$ cat config.mk
export PLATFORM = asap7
export DESIGN_NAME = alu_issue
export DESIGN_NICKNAME = d
export VERILOG_FILES = /design/src/rtl/alu_pkg.sv /design/src/rtl/alu_decode.sv /design/src/rtl/alu_issue.sv
export SDC_FILE = /design/constraint.sdc
export NUM_CORES = 1
export LEC_CHECK = 0
export ABC_AREA = 1
export BUFFER_PORTS_ARGS = -buffer_cell BUFx2_ASAP7_75t_R
export CAP_MARGIN = 20
export CORE_MARGIN = 1.5
export CORE_UTILIZATION = 55
export CORNER = BC
export CTS_CLUSTER_DIAMETER = 50
export CTS_CLUSTER_SIZE = 16
export DETAILED_ROUTE_END_ITERATION = 16
export PLACE_DENSITY = 0.82
export RECOVER_POWER = 25
export SLEW_MARGIN = 10
export SYNTH_ARGS = -nofsm -noshare
export SYNTH_HDL_FRONTEND = slang
export SYNTH_SLANG_ARGS = --single-unit
export TNS_END_PERCENT = 5
$ cat constraint.sdc
# times in ps, capacitances in fF
create_clock -name clk -period 230 [get_ports clk]
set_input_delay 34.5 -clock clk [delete_from_list [all_inputs] [get_ports clk]]
set_output_delay 34.5 -clock clk [all_outputs]
set_load 5 [all_outputs]
$ cat src/rtl/alu_pkg.sv
// Shared types and constants for the ALU decode/issue boundary.
package alu_pkg;

    typedef enum logic [2:0] {
        ALU_ADD = 3'b000,
        ALU_SUB = 3'b001,
        ALU_AND = 3'b010,
        ALU_OR  = 3'b011,
        ALU_XOR = 3'b100,
        ALU_SLT = 3'b101,
        ALU_SLL = 3'b110,
        ALU_SRL = 3'b111
    } alu_func_t;

    typedef enum logic [1:0] {
        ST_EMPTY,
        ST_FULL,
        ST_SKID
    } issue_state_t;

    localparam logic [6:0] OP_R        = 7'b0110011;
    localparam logic [6:0] OP_I        = 7'b0010011;
    localparam logic [6:0] FUNCT7_ALT  = 7'b0100000;
    localparam logic [6:0] FUNCT7_ZERO = 7'b0000000;
    localparam logic [2:0] FUNCT3_SLTU = 3'b011;

    typedef struct packed {
        logic [31:0] op_a;
        logic [31:0] op_b;
        logic [31:0] ext_imm;
        alu_func_t   alu_func;
        logic        op_b_src;
        logic        illegal;
    } issue_payload_t;

    // funct3 to ALU function for the base (funct7 = 0) encodings; SLTU has no mapping.
    function automatic alu_func_t funct3_to_alu(input logic [2:0] funct3);
        case (funct3)
            3'b000:  return ALU_ADD;
            3'b111:  return ALU_AND;
            3'b110:  return ALU_OR;
            3'b100:  return ALU_XOR;
            3'b010:  return ALU_SLT;
            3'b001:  return ALU_SLL;
            3'b101:  return ALU_SRL;
            default: return ALU_ADD;
        endcase
    endfunction

endpackage

$ cat src/rtl/alu_decode.sv
// Combinational decode of an instruction word into ALU control and extended immediate.
module alu_decode
    import alu_pkg::*;
(
    input  logic [31:0] InstrD,
    output alu_func_t   alu_func,
    output logic        op_b_src,
    output logic [31:0] ext_imm,
    output logic        illegal
);

    logic [6:0] opcode;
    logic [2:0] funct3;
    logic [6:0] funct7;
    logic       unused_fields;

    assign opcode        = InstrD[6:0];
    assign funct3        = InstrD[14:12];
    assign funct7        = InstrD[31:25];
    assign unused_fields = ^{InstrD[19:15], InstrD[11:7]};

    always_comb begin
        alu_func = ALU_ADD;
        op_b_src = 1'b1;
        ext_imm  = '0;
        illegal  = 1'b1;
        case (opcode)
            OP_R: begin
                if (funct7 == FUNCT7_ZERO && funct3 != FUNCT3_SLTU) begin
                    alu_func = funct3_to_alu(funct3);
                    op_b_src = 1'b0;
                    illegal  = 1'b0;
                end else if (funct7 == FUNCT7_ALT && funct3 == 3'b000) begin
                    alu_func = ALU_SUB;
                    op_b_src = 1'b0;
                    illegal  = 1'b0;
                end
            end
            OP_I: begin
                case (funct3)
                    // Shifts take a zero-extended shamt; SRAI (funct7 = ALT) stays illegal.
                    3'b001, 3'b101: begin
                        if (funct7 == FUNCT7_ZERO) begin
                            alu_func = funct3_to_alu(funct3);
                            ext_imm  = {27'd0, InstrD[24:20]};
                            illegal  = 1'b0;
                        end
                    end
                    FUNCT3_SLTU: ;
                    default: begin
                        alu_func = funct3_to_alu(funct3);
                        ext_imm  = {{20{InstrD[31]}}, InstrD[31:20]};
                        illegal  = 1'b0;
                    end
                endcase
            end
            default: ;
        endcase
    end

endmodule

$ cat src/rtl/alu_issue.sv
// Decode-to-execute issue register with valid/ready handshake and a one-entry skid buffer.
module alu_issue
    import alu_pkg::*;
#(
    parameter int unsigned XLEN    = 32,
    parameter bit          SKID_EN = 1'b1
) (
    input  logic            clk,
    input  logic            reset_n,
    input  logic            in_valid,
    output logic            in_ready,
    input  logic [31:0]     InstrD,
    input  logic [XLEN-1:0] RD1D,
    input  logic [XLEN-1:0] RD2D,
    input  logic            flush,
    output logic            ValidE,
    input  logic            ex_ready,
    output logic [XLEN-1:0] OpA,
    output logic [XLEN-1:0] OpB,
    output logic [XLEN-1:0] ExtImmE,
    output logic [2:0]      ALUFuncE,
    output logic            OpBSrcE,
    output logic            IllegalE
);

    issue_state_t   state_q, state_d;
    issue_payload_t e_q, s_q, dec_pay;
    alu_func_t      dec_func;
    logic           dec_src, dec_ill;
    logic [31:0]    dec_imm;
    logic           rdy_q;
    logic           accept, out_xfer;
    logic           load_e_in, load_e_skid, load_s;

    alu_decode u_decode (
        .InstrD   (InstrD),
        .alu_func (dec_func),
        .op_b_src (dec_src),
        .ext_imm  (dec_imm),
        .illegal  (dec_ill)
    );

    always_comb begin
        dec_pay = '{op_a: RD1D, op_b: RD2D, ext_imm: dec_imm,
                    alu_func: dec_func, op_b_src: dec_src, illegal: dec_ill};
    end

    assign accept   = in_valid && in_ready && !flush;
    assign out_xfer = ValidE && ex_ready;

    always_ff @(posedge clk) begin
        if (!reset_n) begin
            state_q <= ST_EMPTY;
            rdy_q   <= 1'b0;
        end else begin
            state_q <= state_d;
            rdy_q   <= SKID_EN ? (state_d != ST_SKID) : 1'b1;
        end
    end

    always_comb begin
        state_d = state_q;
        if (flush) begin
            state_d = ST_EMPTY;
        end else begin
            case (state_q)
                ST_EMPTY: if (accept) state_d = ST_FULL;
                ST_FULL: begin
                    if (out_xfer && !accept)
                        state_d = ST_EMPTY;
                    else if (!out_xfer && accept && SKID_EN)
                        state_d = ST_SKID;
                end
                ST_SKID:  if (out_xfer) state_d = ST_FULL;
                default:  state_d = ST_EMPTY;
            endcase
        end
    end

    // Without the skid entry, ready looks through to ex_ready so E is never overwritten.
    always_comb begin
        ValidE      = (state_q != ST_EMPTY);
        in_ready    = SKID_EN ? rdy_q : (rdy_q && (ex_ready || !ValidE));
        load_e_in   = accept && (state_q == ST_EMPTY || (state_q == ST_FULL && out_xfer));
        load_s      = accept && state_q == ST_FULL && !out_xfer;
        load_e_skid = !flush && state_q == ST_SKID && out_xfer;
    end

    always_ff @(posedge clk) begin
        if (!reset_n) begin
            e_q <= '0;
            s_q <= '0;
        end else begin
            if (load_e_in)
                e_q <= dec_pay;
            else if (load_e_skid)
                e_q <= s_q;
            if (load_s)
                s_q <= dec_pay;
        end
    end

    assign OpA      = e_q.op_a;
    assign OpB      = e_q.op_b;
    assign ExtImmE  = e_q.ext_imm;
    assign ALUFuncE = e_q.alu_func;
    assign OpBSrcE  = e_q.op_b_src;
    assign IllegalE = e_q.illegal;

endmodule

$ cat asap7_excerpts/config.mk
# Some lines of asap7/config.mk
# The design's config.mk overrides what is set with ?=.
export DONT_USE_CELLS          = *x1p*_ASAP7* *xp*_ASAP7*
export DONT_USE_CELLS          += SDF* ICG*
export MIN_ROUTING_LAYER       ?= M2
export MIN_CLK_ROUTING_LAYER   ?= M4
export MAX_ROUTING_LAYER       ?= M7
$ cat asap7_excerpts/tech.lef
# Some lines of asap7/lef/asap7_tech_1x_201209.lef
LAYER M1
  TYPE ROUTING ;
  DIRECTION VERTICAL ;
  PITCH 0.036 ;
  WIDTH 0.018 ;
END M1
LAYER M2
  TYPE ROUTING ;
  DIRECTION HORIZONTAL ;
  WIDTH 0.018 ;
  PITCH 0.045 0.036 ;
END M2
LAYER M3
  TYPE ROUTING ;
  DIRECTION VERTICAL ;
  PITCH 0.036 ;
  WIDTH 0.018 ;
END M3
LAYER M4
  TYPE ROUTING ;
  DIRECTION HORIZONTAL ;
  PITCH 0.048 ;
  WIDTH 0.024 ;
END M4
LAYER M5
  TYPE ROUTING ;
  DIRECTION VERTICAL ;
  PITCH 0.048 ;
  WIDTH 0.024 ;
END M5
LAYER M6
  TYPE ROUTING ;
  DIRECTION HORIZONTAL ;
  PITCH 0.064 ;
  WIDTH 0.032 ;
END M6
LAYER M7
  TYPE ROUTING ;
  DIRECTION VERTICAL ;
  PITCH 0.064 ;
  WIDTH 0.032 ;
  TYPE ROUTING ;
  DIRECTION VERTICAL ;
END M7
# Some lines of asap7/lef/asap7sc7p5t_28_R_1x_220121a.lef
SITE asap7sc7p5t
  CLASS CORE ;
  SIZE 0.054 BY 0.270 ;
END asap7sc7p5t
$ cat asap7_excerpts/setRC.tcl
# Some lines of asap7/setRC.tcl
# kohm/um and fF/um, for estimates until the routed wires are extracted.
set_layer_rc -layer M2 -resistance 4.62311E-02 -capacitance 1.84542E-01
set_layer_rc -layer M3 -resistance 3.63251E-02 -capacitance 1.53955E-01
set_layer_rc -layer M4 -resistance 2.03083E-02 -capacitance 1.89434E-01
set_layer_rc -layer M5 -resistance 1.93005E-02 -capacitance 1.71593E-01
set_layer_rc -layer M6 -resistance 1.18619E-02 -capacitance 1.76146E-01
set_layer_rc -layer M7 -resistance 1.25311E-02 -capacitance 1.47030E-01
set_wire_rc -signal -resistance 3.23151E-02 -capacitance 1.73323E-01
set_wire_rc -clock -resistance 5.13971E-02 -capacitance 1.44549E-01
$ cat asap7_excerpts/cells.lib
/* Parts of the Liberty data used for synthesis and timing (excerpt, values as in the source). It
   holds, for a selection of cell families, the type with the most instances after synthesis (run
   1). It also covers part of the worst setup path after synthesis (run 1). Delay tables are given
   for some arcs of that path, cut to the rows and columns near its slews and loads. The other
   tables are samples, cut to their first index points. Units and nominal conditions, the same in
   each file, are given once. Other cells, attributes and tables are omitted. */
/* asap7/lib/NLDM/asap7sc7p5t_AO_RVT_FF_nldm_211120.lib.gz */
library (asap7sc7p5t_AO_RVT_FF_nldm_211120) {
  delay_model : table_lookup;
  capacitive_load_unit (1,ff);
  leakage_power_unit : "1pW";
  time_unit : "1ps";
  voltage_unit : "1V";
  nom_temperature : 0;
  nom_voltage : 0.77;
  operating_conditions (PVT_0P77V_0C) {
    process : 1;
    temperature : 0;
    voltage : 0.77;
  }
  lu_table_template (delay_template_7x7_x1) {
    variable_1 : input_net_transition;
    variable_2 : total_output_net_capacitance;
  }
  cell (AOI21x1_ASAP7_75t_R) {
    area : 0.11664;
    pin (Y) {
      direction : output;
      function : "(!A1 * !B) + (!A2 * !B)";
      timing () {
        related_pin : "A2";
        timing_sense : negative_unate;
        timing_type : combinational;
        cell_fall (delay_template_7x7_x1) {
          index_1 ("20, 40, 80");
          index_2 ("0.72, 1.44");
          values ( \
            "8.257, 10.0469", \
            "10.0276, 12.2812", \
            "12.1806, 15.0858" \
          );
        }
      }
    }
    pin (A1) {
      direction : input;
      capacitance : 1.23979;
      rise_capacitance : 1.22328;
      fall_capacitance : 1.23979;
    }
    pin (A2) {
      direction : input;
      capacitance : 1.08977;
      rise_capacitance : 1.08884;
      fall_capacitance : 1.08977;
    }
    pin (B) {
      direction : input;
      capacitance : 1.24162;
      rise_capacitance : 1.24162;
      fall_capacitance : 1.23913;
    }
  }
}
/* asap7/lib/NLDM/asap7sc7p5t_INVBUF_RVT_FF_nldm_220122.lib.gz */
library (asap7sc7p5t_INVBUF_RVT_FF_nldm_211120) {
  lu_table_template (delay_template_7x7_x1) {
    variable_1 : input_net_transition;
    variable_2 : total_output_net_capacitance;
  }
  cell (BUFx4f_ASAP7_75t_R) {
    area : 0.11664;
    pin (Y) {
      direction : output;
      function : "A";
      timing () {
        related_pin : "A";
        timing_sense : positive_unate;
        timing_type : combinational;
        cell_rise (delay_template_7x7_x1) {
          index_1 ("10, 20");
          index_2 ("5.76, 11.52, 23.04");
          values ( \
            "16.171, 20.2855, 28.1012", \
            "18.815, 22.9114, 30.6994" \
          );
        }
      }
    }
    pin (A) {
      direction : input;
      capacitance : 1.08995;
      rise_capacitance : 1.08995;
      fall_capacitance : 1.08939;
    }
  }
  cell (INVx1_ASAP7_75t_R) {
    area : 0.04374;
    leakage_power () {
      value : 32.6162;
    }
    pin (Y) {
      direction : output;
      function : "!A";
    }
    pin (A) {
      direction : input;
      capacitance : 0.683716;
      rise_capacitance : 0.683678;
      fall_capacitance : 0.683716;
    }
  }
  cell (INVx2_ASAP7_75t_R) {
    area : 0.05832;
    pin (Y) {
      direction : output;
      function : "!A";
      timing () {
        related_pin : "A";
        timing_sense : negative_unate;
        timing_type : combinational;
        cell_rise (delay_template_7x7_x1) {
          index_1 ("10, 20, 40");
          index_2 ("1.44, 2.88");
          values ( \
            "6.27745, 8.52927", \
            "8.25895, 11.2629", \
            "10.978, 14.9511" \
          );
        }
      }
    }
    pin (A) {
      direction : input;
      capacitance : 1.32045;
      rise_capacitance : 1.31949;
      fall_capacitance : 1.32045;
    }
  }
}
/* asap7/lib/NLDM/asap7sc7p5t_OA_RVT_FF_nldm_211120.lib.gz */
library (asap7sc7p5t_OA_RVT_FF_nldm_211120) {
  cell (OA21x2_ASAP7_75t_R) {
    area : 0.10206;
    leakage_power () {
      value : 118.393;
    }
    pin (Y) {
      direction : output;
      function : "(A1 * B) + (A2 * B)";
    }
    pin (A1) {
      direction : input;
      capacitance : 0.618357;
      rise_capacitance : 0.61012;
      fall_capacitance : 0.618357;
    }
    pin (A2) {
      direction : input;
      capacitance : 0.64849;
      rise_capacitance : 0.64849;
      fall_capacitance : 0.648421;
    }
    pin (B) {
      direction : input;
      capacitance : 0.636321;
      rise_capacitance : 0.636321;
      fall_capacitance : 0.629252;
    }
  }
}
/* asap7/lib/NLDM/asap7sc7p5t_SIMPLE_RVT_FF_nldm_211120.lib.gz */
library (asap7sc7p5t_SIMPLE_RVT_FF_nldm_250407) {
  lu_table_template (delay_template_7x7) {
    variable_1 : input_net_transition;
    variable_2 : total_output_net_capacitance;
  }
  cell (NAND2x1_ASAP7_75t_R) {
    area : 0.08748;
    pin (Y) {
      direction : output;
      function : "(!A) + (!B)";
      timing () {
        related_pin : "B";
        timing_sense : negative_unate;
        timing_type : combinational;
        cell_rise (delay_template_7x7) {
          index_1 ("10, 20, 40");
          index_2 ("0.72, 1.44");
          values ( \
            "7.80387, 9.91639", \
            "10.0462, 12.84", \
            "13.3297, 16.99" \
          );
        }
      }
    }
    pin (A) {
      direction : input;
      capacitance : 1.07898;
      rise_capacitance : 1.07898;
      fall_capacitance : 1.04531;
    }
    pin (B) {
      direction : input;
      capacitance : 1.08055;
      rise_capacitance : 1.07894;
      fall_capacitance : 1.08055;
    }
  }
}
/* asap7/lib/NLDM/asap7sc7p5t_SEQ_RVT_FF_nldm_220123.lib */
library (asap7sc7p5t_SEQ_RVT_FF_nldm_220123) {
  lu_table_template (delay_template_7x7) {
    variable_1 : input_net_transition;
    variable_2 : total_output_net_capacitance;
  }
  power_lut_template (passive_power_template_7x1) {
    variable_1 : input_transition_time;
  }
  cell (DFFHQNx1_ASAP7_75t_R) {
    area : 0.2916;
    leakage_power () {
      value : 150.698;
    }
    pin (QN) {
      direction : output;
      function : "IQN";
      timing () {
        related_pin : "CLK";
        timing_sense : non_unate;
        timing_type : rising_edge;
        cell_rise (delay_template_7x7) {
          index_1 ("5, 10, 20");
          index_2 ("2.88, 5.76");
          values ( \
            "42.5329, 51.6495", \
            "44.0722, 53.2093", \
            "46.6707, 55.7888" \
          );
        }
      }
    }
    pin (CLK) {
      direction : input;
      capacitance : 0.52201;
      rise_capacitance : 0.517449;
      fall_capacitance : 0.52201;
      internal_power () {
        when : "(!D * !QN)";
        fall_power (passive_power_template_7x1) {
          index_1 ("5, 10, 20");
          values ( \
            "0.729938, 0.724046, 0.718802" \
          );
        }
      }
    }
    pin (D) {
      direction : input;
      capacitance : 0.62135;
      rise_capacitance : 0.62135;
      fall_capacitance : 0.619256;
    }
    ff (IQN,IQNN) {
      clocked_on : "CLK";
      next_state : "!D";
    }
  }
}
Word level (Yosys, flattened, before mapping)
Cells that the tools add are included.
- input port bits: 101
- word-level logic and storage cells: 74
- flip-flop bits (word level): 205
- reductions and logical operators: 23
- equal/unequal tests: 14
- multiplexer cells: 23
- operator list (cell ; number):
    $mux W101 ; 2
    $pmux W32 S2 ; 1
    $mux W32 ; 1
    $pmux W3 S6 ; 1
    $eq A7 B6 Y1 const B ; 2
    $logic_and A1 B1 Y1 ; 13
    $eq A3 B3 Y1 const B ; 4
    $pmux W3 S2 ; 2
    $mux W2 ; 5
    $eq A7 B5 Y1 const B ; 1
    $logic_not A7 Y1 ; 1
    $eq A3 B2 Y1 const B ; 2
    $mux W3 ; 2
    $pmux W2 S3 ; 1
    $mux W1 ; 5
    $mux W5 ; 1
    $pmux W1 S2 ; 2
    $reduce_bool A2 Y1 ; 2
    $eq A3 B1 Y1 const B ; 1
    $logic_not A1 Y1 ; 3
    $logic_not A3 Y1 ; 1
    $ne A3 B2 Y1 const B ; 1
    $eq A2 B1 Y1 const B ; 1
    $eq A2 B2 Y1 const B ; 1
    4 further kinds ; 4

Logic depth before layout (Yosys ltp)
Gate-level depths: netlist (run 1).
- word-level depth: 9
- mapped depth: 10
- mapped depth without buffers: 9

Hierarchy
A second synthesis (run 1) with hierarchy kept.
- cell total of the unflattened synthesis: 1573
- area total of the unflattened synthesis: 177.234 µm²
- modules (own cells, without submodules) (module ; instances ; area each (µm²) ; sequential area each (µm²) ; cells each):
    alu_issue ; 1 ; 169.318 ; 59.778 ; 1482
    alu_decode ; 1 ; 7.917 ; 0.000 ; 91

Worst setup path after synthesis (run 1)
Ideal clock, no wire load.
- path type: register to register
- start point: register state_q[1]
- end point: register e_q, in the netlist ALUFuncE[1]
- stages on the path, launching flop included: 11
- path buffers: 1
- arrival time: 182.6 ps
- slack: 35.8 ps
- clock period less this slack: 194.2 ps
- cells stage by stage: DFFHQNx1 INVx2 NAND2x1 NOR2x1 INVx3 OAI21x1 INVx2 BUFx4f AOI21x1 NAND2x1 AOI21x1
- word-level cells in the longest chain between the ends: 6
- elaborated cells between the ends (all ways): 12
- classes of those cells: 2 x eq/ne; 1 x mux; 9 x reduce/logical
- RTL lines (element ; line ; source):
    start, declared ; alu_issue.sv:26 ; issue_state_t state_q, state_d;
    start signal, assigned ; alu_issue.sv:56 ; state_q <= state_d;
    $reduce_bool A2 Y1 ; alu_issue.sv:82 ; ValidE = (state_q != ST_EMPTY);
    $logic_and A1 B1 Y1 ; alu_issue.sv:49 ; assign out_xfer = ValidE && ex_ready;
    $logic_and A1 B1 Y1 ; alu_issue.sv:84 ; load_e_in = accept && (state_q == ST_EMPTY || (state_q == ST_FULL && out_xfer));
    $logic_or A1 B1 Y1 ; alu_issue.sv:84 ;
    $logic_and A1 B1 Y1 ; alu_issue.sv:84 ;
    $mux W101 or $reduce_bool A2 Y1 (tied branches) ; n/a ;
    end signal, assigned ; alu_issue.sv:95 ; e_q <= dec_pay;
    end signal, assigned ; alu_issue.sv:97 ; e_q <= s_q;
    end, declared ; alu_issue.sv:27 ; issue_payload_t e_q, s_q, dec_pay;
Several ways; a longest one is shown, not always the timed one.
A chain may end at the register's enable or synchronous reset.

The excerpt's cells in the synthesized netlist (run 1)
- instances and area (library cell ; number ; area of all instances (µm²)):
    OA21x2 ; 214 ; 21.841
    INVx1 ; 168 ; 7.348
    DFFHQNx1 ; 165 ; 48.114
    NAND2x1 ; 41 ; 3.587
    AOI21x1 ; 22 ; 2.566
    INVx2 ; 6 ; 0.350
    BUFx4f ; 1 ; 0.117
    other types (17) ; 302 ; 29.510
    total ; 919 ; 113.432

Slew, load and delay along the worst setup path after synthesis (run 1)
Ideal clock, no wire load.
- path type: register to register
- clock arrival at the launching flip-flop: 0.0 ps
- arc by arc (library cell ; arc ; edge in and out ; input slew (ps) ; fanout ; output load (fF) ; cell delay (ps)):
    DFFHQNx1 ; CLK->QN ; rise->rise ; 0.0 ; 4 ; 5.13 ; 48.1
    INVx2 ; A->Y ; rise->fall ; 38.5 ; 2 ; 1.69 ; 9.3
    NAND2x1 ; A->Y ; fall->rise ; 11.8 ; 1 ; 1.05 ; 10.9
    NOR2x1 ; A->Y ; rise->fall ; 12.5 ; 4 ; 3.69 ; 16.4
    INVx3 ; A->Y ; fall->rise ; 23.1 ; 7 ; 7.09 ; 15.0
    OAI21x1 ; B->Y ; rise->fall ; 19.4 ; 8 ; 6.18 ; 21.8
    INVx2 ; A->Y ; fall->rise ; 34.1 ; 2 ; 2.18 ; 12.1
    BUFx4f ; A->Y ; rise->rise ; 14.5 ; 10 ; 11.77 ; 21.6
    AOI21x1 ; A2->Y ; rise->fall ; 20.7 ; 1 ; 1.08 ; 9.2
    NAND2x1 ; B->Y ; fall->rise ; 16.6 ; 1 ; 1.24 ; 11.1
    AOI21x1 ; B->Y ; rise->fall ; 14.0 ; 1 ; 0.62 ; 6.9
- arrival time: 182.6 ps
- required time: 218.3 ps
- slack: 35.8 ps

==> impl_metrics.csv, run 1 <==
group,metric,value,unit
outcome,run_status,"completed",
synthesis,synth_largest_area_cell,"DFFHQNx1",
global_route,grt_pass1_vias,7875,
setup_path,arrival,185,ps
cells_and_area,nNetsFinal,1241,
setup_path,required,196,ps
cells_and_area,fin_cells,1256,
timing,slew_viol_final,0,
power,irDropWorstVdd,0.00635,V
cts,cts_root_buffer,"BUFx4",
floorplan,core_area,201,µm²
cells_and_area,final_util,68.7,%
floorplan,die_y,17.4,µm
power,p_per_area,16900,nW/µm²
route,wl_m2,888,µm
worst_hold_path,hold_class,"in2reg",
setup_path,cpPeakStageDelay,45,ps
placement,gp_congestion,0.521,
synthesis,syn_area,113,µm²
placement,post-place-cells,1160,
floorplan,start_util,56.5,%
route,vias,8186,
floorplan,io_pins,204,
global_route,grt_max_degree,87,
setup_path,critPathLaunchType,"flip-flop",
cts,cts_buffers,17,
timing,skew,4.68,ps
timing,worstMarginPinSlew,139,ps
cts,cts_tree,"built",
timing,finalCritPeriodShare,95.5,%
synthesis,ys_ff_latch,165,
route,wl_m3,1090,µm
cells_and_area,fillCellCount,1035,
route,wl,2310,µm
timing,grt_setup_unrepaired,"false",
timing,slew_headroom,56.6,%
route,drcViolationCount,0,
synthesis,syn_inst,919,
cells_and_area,n_antenna_cell,0,
synthesis,ys.flop_type,"DFFHQNx1",
setup_path,cp_slowest_cell,"INVx1",
route,wire_per_inst,1.84,µm
synthesis,async_flop_share,0,%
setup_path,crit_path_end_kind,"output port",
placement,dp_hpwl,1570,µm
global_route,grt_overflow,0,
synthesis,synth.distinct_cells,24,
setup_path,crit_chain,"INVx1 -> BUFx2",
cts,cts.sinks,165,
global_route,grt_pass1_wl,3700,µm
synthesis,yosysMostFrequentCell,"OA21x2",
cts,htreeDepth,4,
job,cap_violations,0,
synthesis,yosysTopAreaCellShare,42.4,%
timing,max_freq,4550,MHz
timing,hold_viol,0,
timing,tns,0,ps
synthesis,synthTopCellsByArea,"DFFHQNx1 (42%), OA21x2 (19%), NOR2x1 (7.6%)",
cts,cts_setup_buffers,0,
global_route,gr-usage-all-layers,9.18,%
timing,finalCriticalPeriod,220,ps
floorplan,die_area,301,µm²
synthesis,ys_top_cells_by_count,"OA21x2 (214), INVx1 (168), DFFHQNx1 (165)",
cells_and_area,regArea,48.1,µm²
route,via_per_inst,6.52,
synthesis,ys_seq_area_share,42.4,%
synthesis,syn_area_per_cell,0.123,µm²
floorplan,die_w,17.4,µm
setup_path,path_class,"reg2out",
floorplan,rows,52,
timing,setup_violations,0,
cts,clk_latency,64,ps
cells_and_area,multiInputGateArea,51.7,µm²
cts,clk_pin_slew,13,ps
synthesis,synth_fp_nets,1020,
placement,port_buffers,193,
synthesis,yosysWarnings,1,
setup_path,critPathMaxFanout,21,
route,detail_route.first_pass.iterations,4,
cts,clk_path_buf_depth,2,
route,drtIter0Drc,136,
placement,post_dp_cell_area,128,µm²
route,antenna_left,0,
route,wl_m4,224,µm
power,leakagePower,0.0901,µW
cells_and_area,design_area,138,µm²
cells_and_area,area_delta_synth_final,21.7,%
cells_and_area,drive_above_1_share,48.4,%
[layout make-up]
type | instances | area share [%]
tap | 104 | 2.20
sequential | 165 | 34.8
inverter | 175 | 5.63
timing repair buffer | 280 | 15.8
clock inverter | 13 | 1.61
multi-input combinational | 501 | 37.4
clock buffer | 18 | 2.52
[report_power, final]
group	switching (µW)	internal [µW]	leakage (µW)
Combinational	136	133	0.0585
Sequential	13.1	1110	0.0272
Clock	478	468	0.00445
Total	627	1710	0.0901
[cells in the final DEF (no fill, tap or decap), types with 4 or more instances in the layout]
cell type  count
AOI22x1        9
AND2x2        13
NOR2x1        98
AO21x1        11
INVx5          4
OA21x2       214
OAI21x1        4
NAND2x1       41
OA211x2        7
DFFHQNx1     165
BUFx3         14
AO22x1        64
INVx2          6
BUFx2        258
INVx1        168
AOI21x1       22
BUFx10        16
BUFx6f         6
AND3x1         9
[layer usage]
metal / track usage [%] / part of all wire, % / vias to the layer above
M7: 0 / 0 / -
M6: 0 / 0 / 0
M5: 2.91 / 4.4 / 0
M4: 2.95 / 9.7 / 126
M3: 18.6 / 47 / 478
M2: 20.3 / 39 / 4198
M1: - / - / 3384
[path summary, 6_finish.rpt]
path	endpoint	start	slack, ps	cells past startpoint
max	ExtImmE[29]	ExtImmE[30]	10	2
min	in_ready	flush	7	4
max reg2reg	s_q[2]	in_ready	14	8
min reg2reg	ExtImmE[1]	ExtImmE[1]	46	3
[metrics by stage]
step	total power [µW]	worst slack (ps)	hold slack (ps)
2_1_floorplan	1330	35.8	43.7
3_3_place_gp	1400	17.1	45.2
3_5_place_dp	1400	15.6	45.6
4_1_cts	2350	9.23	5.37
5_1_grt	2390	0.716	4.46
6_report	2340	10.4	6.81
[critical path, delay by kind of cell (launching register included)]
family / cells / cell delay [ps]
DFF: 1 / 43
buffers and inverters: 2 / 77
[kinds of logic after synthesis]
| logic type | count (synthesis) | share of synthesized area (%) |
|---|---|---|
| DFF | 165 | 42.4 |
| buffers and inverters | 253 | 12.1 |
| AOI/OAI and AO/OA | 333 | 32.3 |
| and+or+nand+nor | 168 | 13.2 |
[flip-flops by register name (all words and copies together), names as in the netlist]
register and cells:
OpB 32, ExtImmE 12, IllegalE 1, OpBSrcE 1, s_q 81, in_ready 1
OpA 32, state_q 2, ALUFuncE 3
[what timing repair did]
item                      CTS  global route
hold endpoints to repair  128             0
hold buffers               65             0
resized for setup           0             0
Note: power is estimated with default switching activity, not from simulation.
==> inputs of run 2 (changes only) <==
--- a/config.mk
+++ b/config.mk
@@ -16,6 +16,7 @@
 export DETAILED_ROUTE_END_ITERATION = 16
 export PLACE_DENSITY = 0.82
 export RECOVER_POWER = 25
+export REMOVE_ABC_BUFFERS = 1
 export SLEW_MARGIN = 10
 export SYNTH_ARGS = -nofsm -noshare
 export SYNTH_HDL_FRONTEND = slang
==> run 2 against run 1 <==
  * Final cell count increased by 0.56%
  * Non-clock buffer count increased by 8
  * Core utilization rose by 1.1 points
  * Global-route usage increased by 0.31 points
  * Die area stayed put
  * Setup slack better by 4.2 ps
  * Combinational power rose by 2%
  * Critical path depth unchanged
  * Sequential cell count is the same
  * Count of clock-buffer cells in the layout up 5
  * Register-to-register slack is essentially flat
  * Largest cell class unchanged
==> impl_metrics.csv, run 2 (synthesis results as in run 1) <==
group,metric,value,unit
outcome,run_status,"completed",
cts,clk_path_buf_depth,2,
setup_path,crit_path_end_kind,"output port",
route,antenna_left,0,
placement,gp_congestion,0.524,
global_route,gr-usage-all-layers,9.49,%
cells_and_area,layout_commonest_cell,"BUFx2",
setup_path,critPathLaunchType,"flip-flop",
cts,cts.sinks,165,
cts,htreeDepth,4,
cts,cts_root_buffer,"BUFx4",
global_route,grt_pass1_wl,3760,µm
power,swShare,23.3,%
cells_and_area,area_delta_synth_final,23.7,%
route,detail_route.first_pass.iterations,4,
placement,dp_hpwl,1640,µm
floorplan,start_util,56.5,%
placement,port_buffers,193,
setup_path,arrival,181,ps
timing,slew_headroom,65.4,%
floorplan,die_y,17.4,µm
power,power_frac_comb,10.6,%
floorplan,core_area,201,µm²
route,drcViolationCount,0,
timing,finalCritPeriodShare,93.7,%
cells_and_area,largest_reg_flops,81,
setup_path,critPathMaxFanout,21,
timing,slew_viol_final,0,
timing,worstMarginPinSlew,111,ps
cells_and_area,drive_above_1_share,48.7,%
floorplan,io_pins,204,
global_route,grt_max_degree,110,
cts,clk_latency,64,ps
power,irDropWorstVdd,0.00744,V
setup_path,required,196,ps
timing,layout_setup_ws,14.6,ps
global_route,grt_overflow,0,
cts,cts_resized,0,
job,cap_violations,0,
floorplan,die_area,301,µm²
route,vias,8179,
power,p_per_area,18600,nW/µm²
power,seq_power_share,43.1,%
cells_and_area,n_antenna_cell,0,
cts,clk_pin_slew,13,ps
route,via_per_inst,6.48,
power,leakagePower,0.0927,µW
cells_and_area,top_register,"s_q",
route,wire_per_inst,1.88,µm
power,internal-power,2000,µW
floorplan,rows,52,
setup_path,path_class,"reg2out",
power,p_sw,607,µW
timing,finalCriticalPeriod,215,ps
global_route,grt_pass1_vias,7740,
cts,cts_buffers,17,
timing,max_freq,4640,MHz
power,power_frac_clock,46.4,%
timing,setup_violations,0,
route,wl,2380,µm
timing,skew,6.53,ps
route,drtIter0Drc,145,
cells_and_area,nNetsFinal,1249,
cells_and_area,final_cell_mix,"BUFx2 (261), OA21x2 (214), INVx1 (169), DFFHQNx1 (165), NOR2x1 (98)",
timing,hold_viol,0,
timing,grt_setup_unrepaired,"false",
cts,cts_tree,"built",
cts,cts_setup_buffers,0,
worst_hold_path,hold_class,"in2reg",
floorplan,die_w,17.4,µm
placement,pre_cts_slack,16.4,ps
cells_and_area,final_util,69.8,%
[run 2: cell type report]
cell class	count	area, µm²
fillers	1046	60.6
multi-input cells	501	51.6
flip-flops and latches	165	48.1
repair buffers	288	22.8
inverters	175	7.76
clock buffers	23	5.79
well taps	104	3.03
clock inverters	7	1.17
[run 2: per-stage QoR]
step                total power [µW]  std cells  hold slack, ps  area, µm²  setup TNS [ps]
finish                          2610       1263            4.26        140               0
global route                    2660       1263            1.51        140               0
CTS                             2610       1261            2.20        140               0
detailed placement              1410       1164            45.5        128               0
global placement                1400       1164            45.3        128               0
floorplan                       1310        841            34.7        108          -29126
[run 2: metal layers]
metal  track usage (%)  wire length (µm)  part of all wire [%]
M6                   0                 0                     0
M7                   0                 0                     0
M2                21.3               921                    39
M5                2.99                96                   4.0
M3                18.8              1110                    47
M4                3.10               249                    10
[run 2: power groups by stage]
stage / Sequential [µW] / Combinational, µW / Clock, µW
after floorplan: 1160 / 150 / 0
after global placement: 1160 / 247 / 0
after detailed placement: 1160 / 249 / 0
after CTS: 1120 / 275 / 1220
after global routing: 1120 / 288 / 1250
final: 1120 / 275 / 1210
[run 2: path summary, 6_finish.rpt]
| path | from | to | slack (ps) | depth (start not counted) |
|---|---|---|---|---|
| setup / recovery | ExtImmE[30] | ExtImmE[21] | 15 | 2 |
| hold / removal | in_valid | state_q[0] | 4 | 3 |
| setup reg to reg | state_q[0] | OpA[24] | 15 | 10 |
| hold reg to reg | s_q[0] | IllegalE | 44 | 2 |
[run 2: critical path, cell delays in order, from the launching register on]
cell	delay [ps]
DFFHQNx1	41
INVx1	42
BUFx2	32
[run 2: timing repair]
item	4_1_cts	5_1_grt
endpoints found under the setup margin	0	0
hold buffers	67	2
endpoints found under the hold margin	126	1
==> inputs of run 3 (changes only) <==
==> constraint.sdc (replaced) <==
# times in ps, capacitances in fF
create_clock -name clk -period 240 [get_ports clk]
set_input_delay 36 -clock clk [delete_from_list [all_inputs] [get_ports clk]]
set_output_delay 36 -clock clk [all_outputs]
set_load 5 [all_outputs]
==> run 3 against run 2 <==
  * Critical path depth grew 7
  * Power shrank 8.4%
  * Sequential cell count is the same
  * Critical path type is now reg2reg
  * Highest routed layer unchanged
==> impl_metrics.csv, run 3 (synthesis results as in run 1) <==
group,metric,value,unit
outcome,run_status,"completed",
placement,pre_cts_slack,18.0,ps
placement,gp_congestion,0.538,
placement,port_buffers,193,
global_route,grt_pass1_wl,3800,µm
setup_path,required,294,ps
cells_and_area,n_antenna_cell,0,
cts,cts_root_buffer,"BUFx4",
setup_path,critPathLaunchType,"flip-flop",
timing,finalHoldWorstSlack,1.66,ps
cts,cts_buffers,17,
worst_hold_path,hold_depth,4,
power,leakagePower,0.0909,µW
cells_and_area,nNetsFinal,1247,
route,antenna_left,0,
route,wire_per_inst,1.87,µm
timing,layout_setup_ws,16.3,ps
cells_and_area,layout_commonest_cell,"BUFx2",
route,drcViolationCount,0,
cts,cts_resized,0,
setup_path,critPathMaxFanout,37,
global_route,gr-usage-all-layers,9.47,%
route,wl,2370,µm
cells_and_area,fillCellCount,1022,
cts,clk_pin_slew,14,ps
floorplan,die_y,17.4,µm
setup_path,arrival,277,ps
route,drtIter0Drc,115,
timing,finalCriticalPeriod,224,ps
cells_and_area,final_cell_mix,"BUFx2 (258), OA21x2 (214), INVx1 (169), DFFHQNx1 (165), NOR2x1 (98)",
placement,dp_hpwl,1660,µm
floorplan,io_pins,204,
worst_hold_path,worstHoldStart,"InstrD[5]",
timing,slew_headroom,71.8,%
setup_path,regToRegEndpoint,"s_q[92]",
worst_hold_path,hold_class,"in2reg",
cts,cts_tree,"built",
setup_path,crit_path_end_kind,"flip-flop",
cells_and_area,design_area,139,µm²
cells_and_area,drive_above_1_share,48.7,%
setup_path,reg2reg_slack,16,ps
global_route,grt_overflow,0,
power,irDropWorstVdd,0.00593,V
power,power.total,2390,µW
global_route,grt_pass1_vias,7794,
floorplan,start_util,56.5,%
timing,max_freq,4470,MHz
floorplan,rows,52,
route,vias,8280,
cells_and_area,top_register,"s_q",
placement,post_dp_cell_area,128,µm²
timing,worstMarginPinSlew,90.3,ps
setup_path,worstRegToRegCells,9,
setup_path,rr_startpoint,"in_ready",
route,via_per_inst,6.56,
cts,cts.sinks,165,
timing,finalCritPeriodShare,93.2,%
timing,skew,4.54,ps
power,p_per_area,17200,nW/µm²
timing,tns,0,ps
cts,clk_latency,64,ps
cts,clk_path_buf_depth,2,
cells_and_area,area_delta_synth_final,22.6,%
timing,grt_setup_unrepaired,"false",
cells_and_area,largest_reg_flops,81,
timing,hold_viol,0,
worst_hold_path,hold_path_end,"s_q[0]",
route,detail_route.first_pass.iterations,4,
floorplan,die_w,17.4,µm
job,cap_violations,0,
timing,setup_violations,0,
floorplan,die_area,301,µm²
global_route,grt_max_degree,76,
setup_path,path_class,"reg2reg",
timing,slew_viol_final,0,
floorplan,core_area,201,µm²
cts,htreeDepth,4,
-- run 3: repair_timing --
action / in CTS / in global routing
hold buffers: 64 / 1
setup buffers: 0 / 0
endpoints found under the hold margin: 91 / 1
-- run 3: power breakdown --
group          switching, µW  internal (µW)
sequential              12.8           1060
clock                    441            612
combinational            132            127
-- run 3: layer usage --
| metal | vias to the layer above | global-route usage [%] | share of wire (%) | wire length (µm) |
|---|---|---|---|---|
| M1 | 3397 | - | - | - |
| M2 | 4264 | 21.6 | 39 | 917 |
| M3 | 493 | 18.4 | 46 | 1090 |
| M4 | 126 | 3.24 | 11 | 254 |
| M5 | 0 | 3.00 | 4.5 | 107 |
| M6 | 0 | 0 | 0 | 0 |
| M7 | - | 0 | 0 | 0 |
-- run 3: critical path, cell delays in order, from the launching register on --
cell      delay, ps
DFFHQNx1         39
INVx2             7
AND3x2           15
NAND2x1          17
INVx1            18
NAND2x2          16
BUFx6f           19
BUFx6f           20
OA21x2           27
OA21x2           16
-- run 3: cell type report --
| type | count | area, µm² | area share (%) |
|---|---|---|---|
| Clock buffer | 23 | 4.99 | 3.59 |
| Clock inverter | 9 | 1.52 | 1.09 |
| Inverter | 175 | 7.76 | 5.58 |
| Multi-Input combinational cell | 501 | 51.6 | 37.1 |
| Sequential cell | 165 | 48.1 | 34.6 |
| Tap cell | 104 | 3.03 | 2.18 |
| Timing Repair Buffer | 286 | 22.0 | 15.8 |
-- run 3: worst max path at each step --
stage,end,start,slack (ps),cells after the start
after floorplan,ALUFuncE[0],state_q[1],-279,9
after global placement,s_q[56],flush,19,9
after detailed placement,s_q[100],flush,18,10
after CTS,ExtImmE[25],ExtImmE[30],21,2
after global routing,ExtImmE[24],ExtImmE[30],13,2
final,s_q[92],in_ready,16,9
-- run 3: stage by stage --
step           util (%)  instances
6_report           69.2       1263
5_1_grt            69.2       1263
4_1_cts            69.2       1262
3_5_place_dp       63.7       1166
3_3_place_gp       63.7       1166
2_1_floorplan         -        841
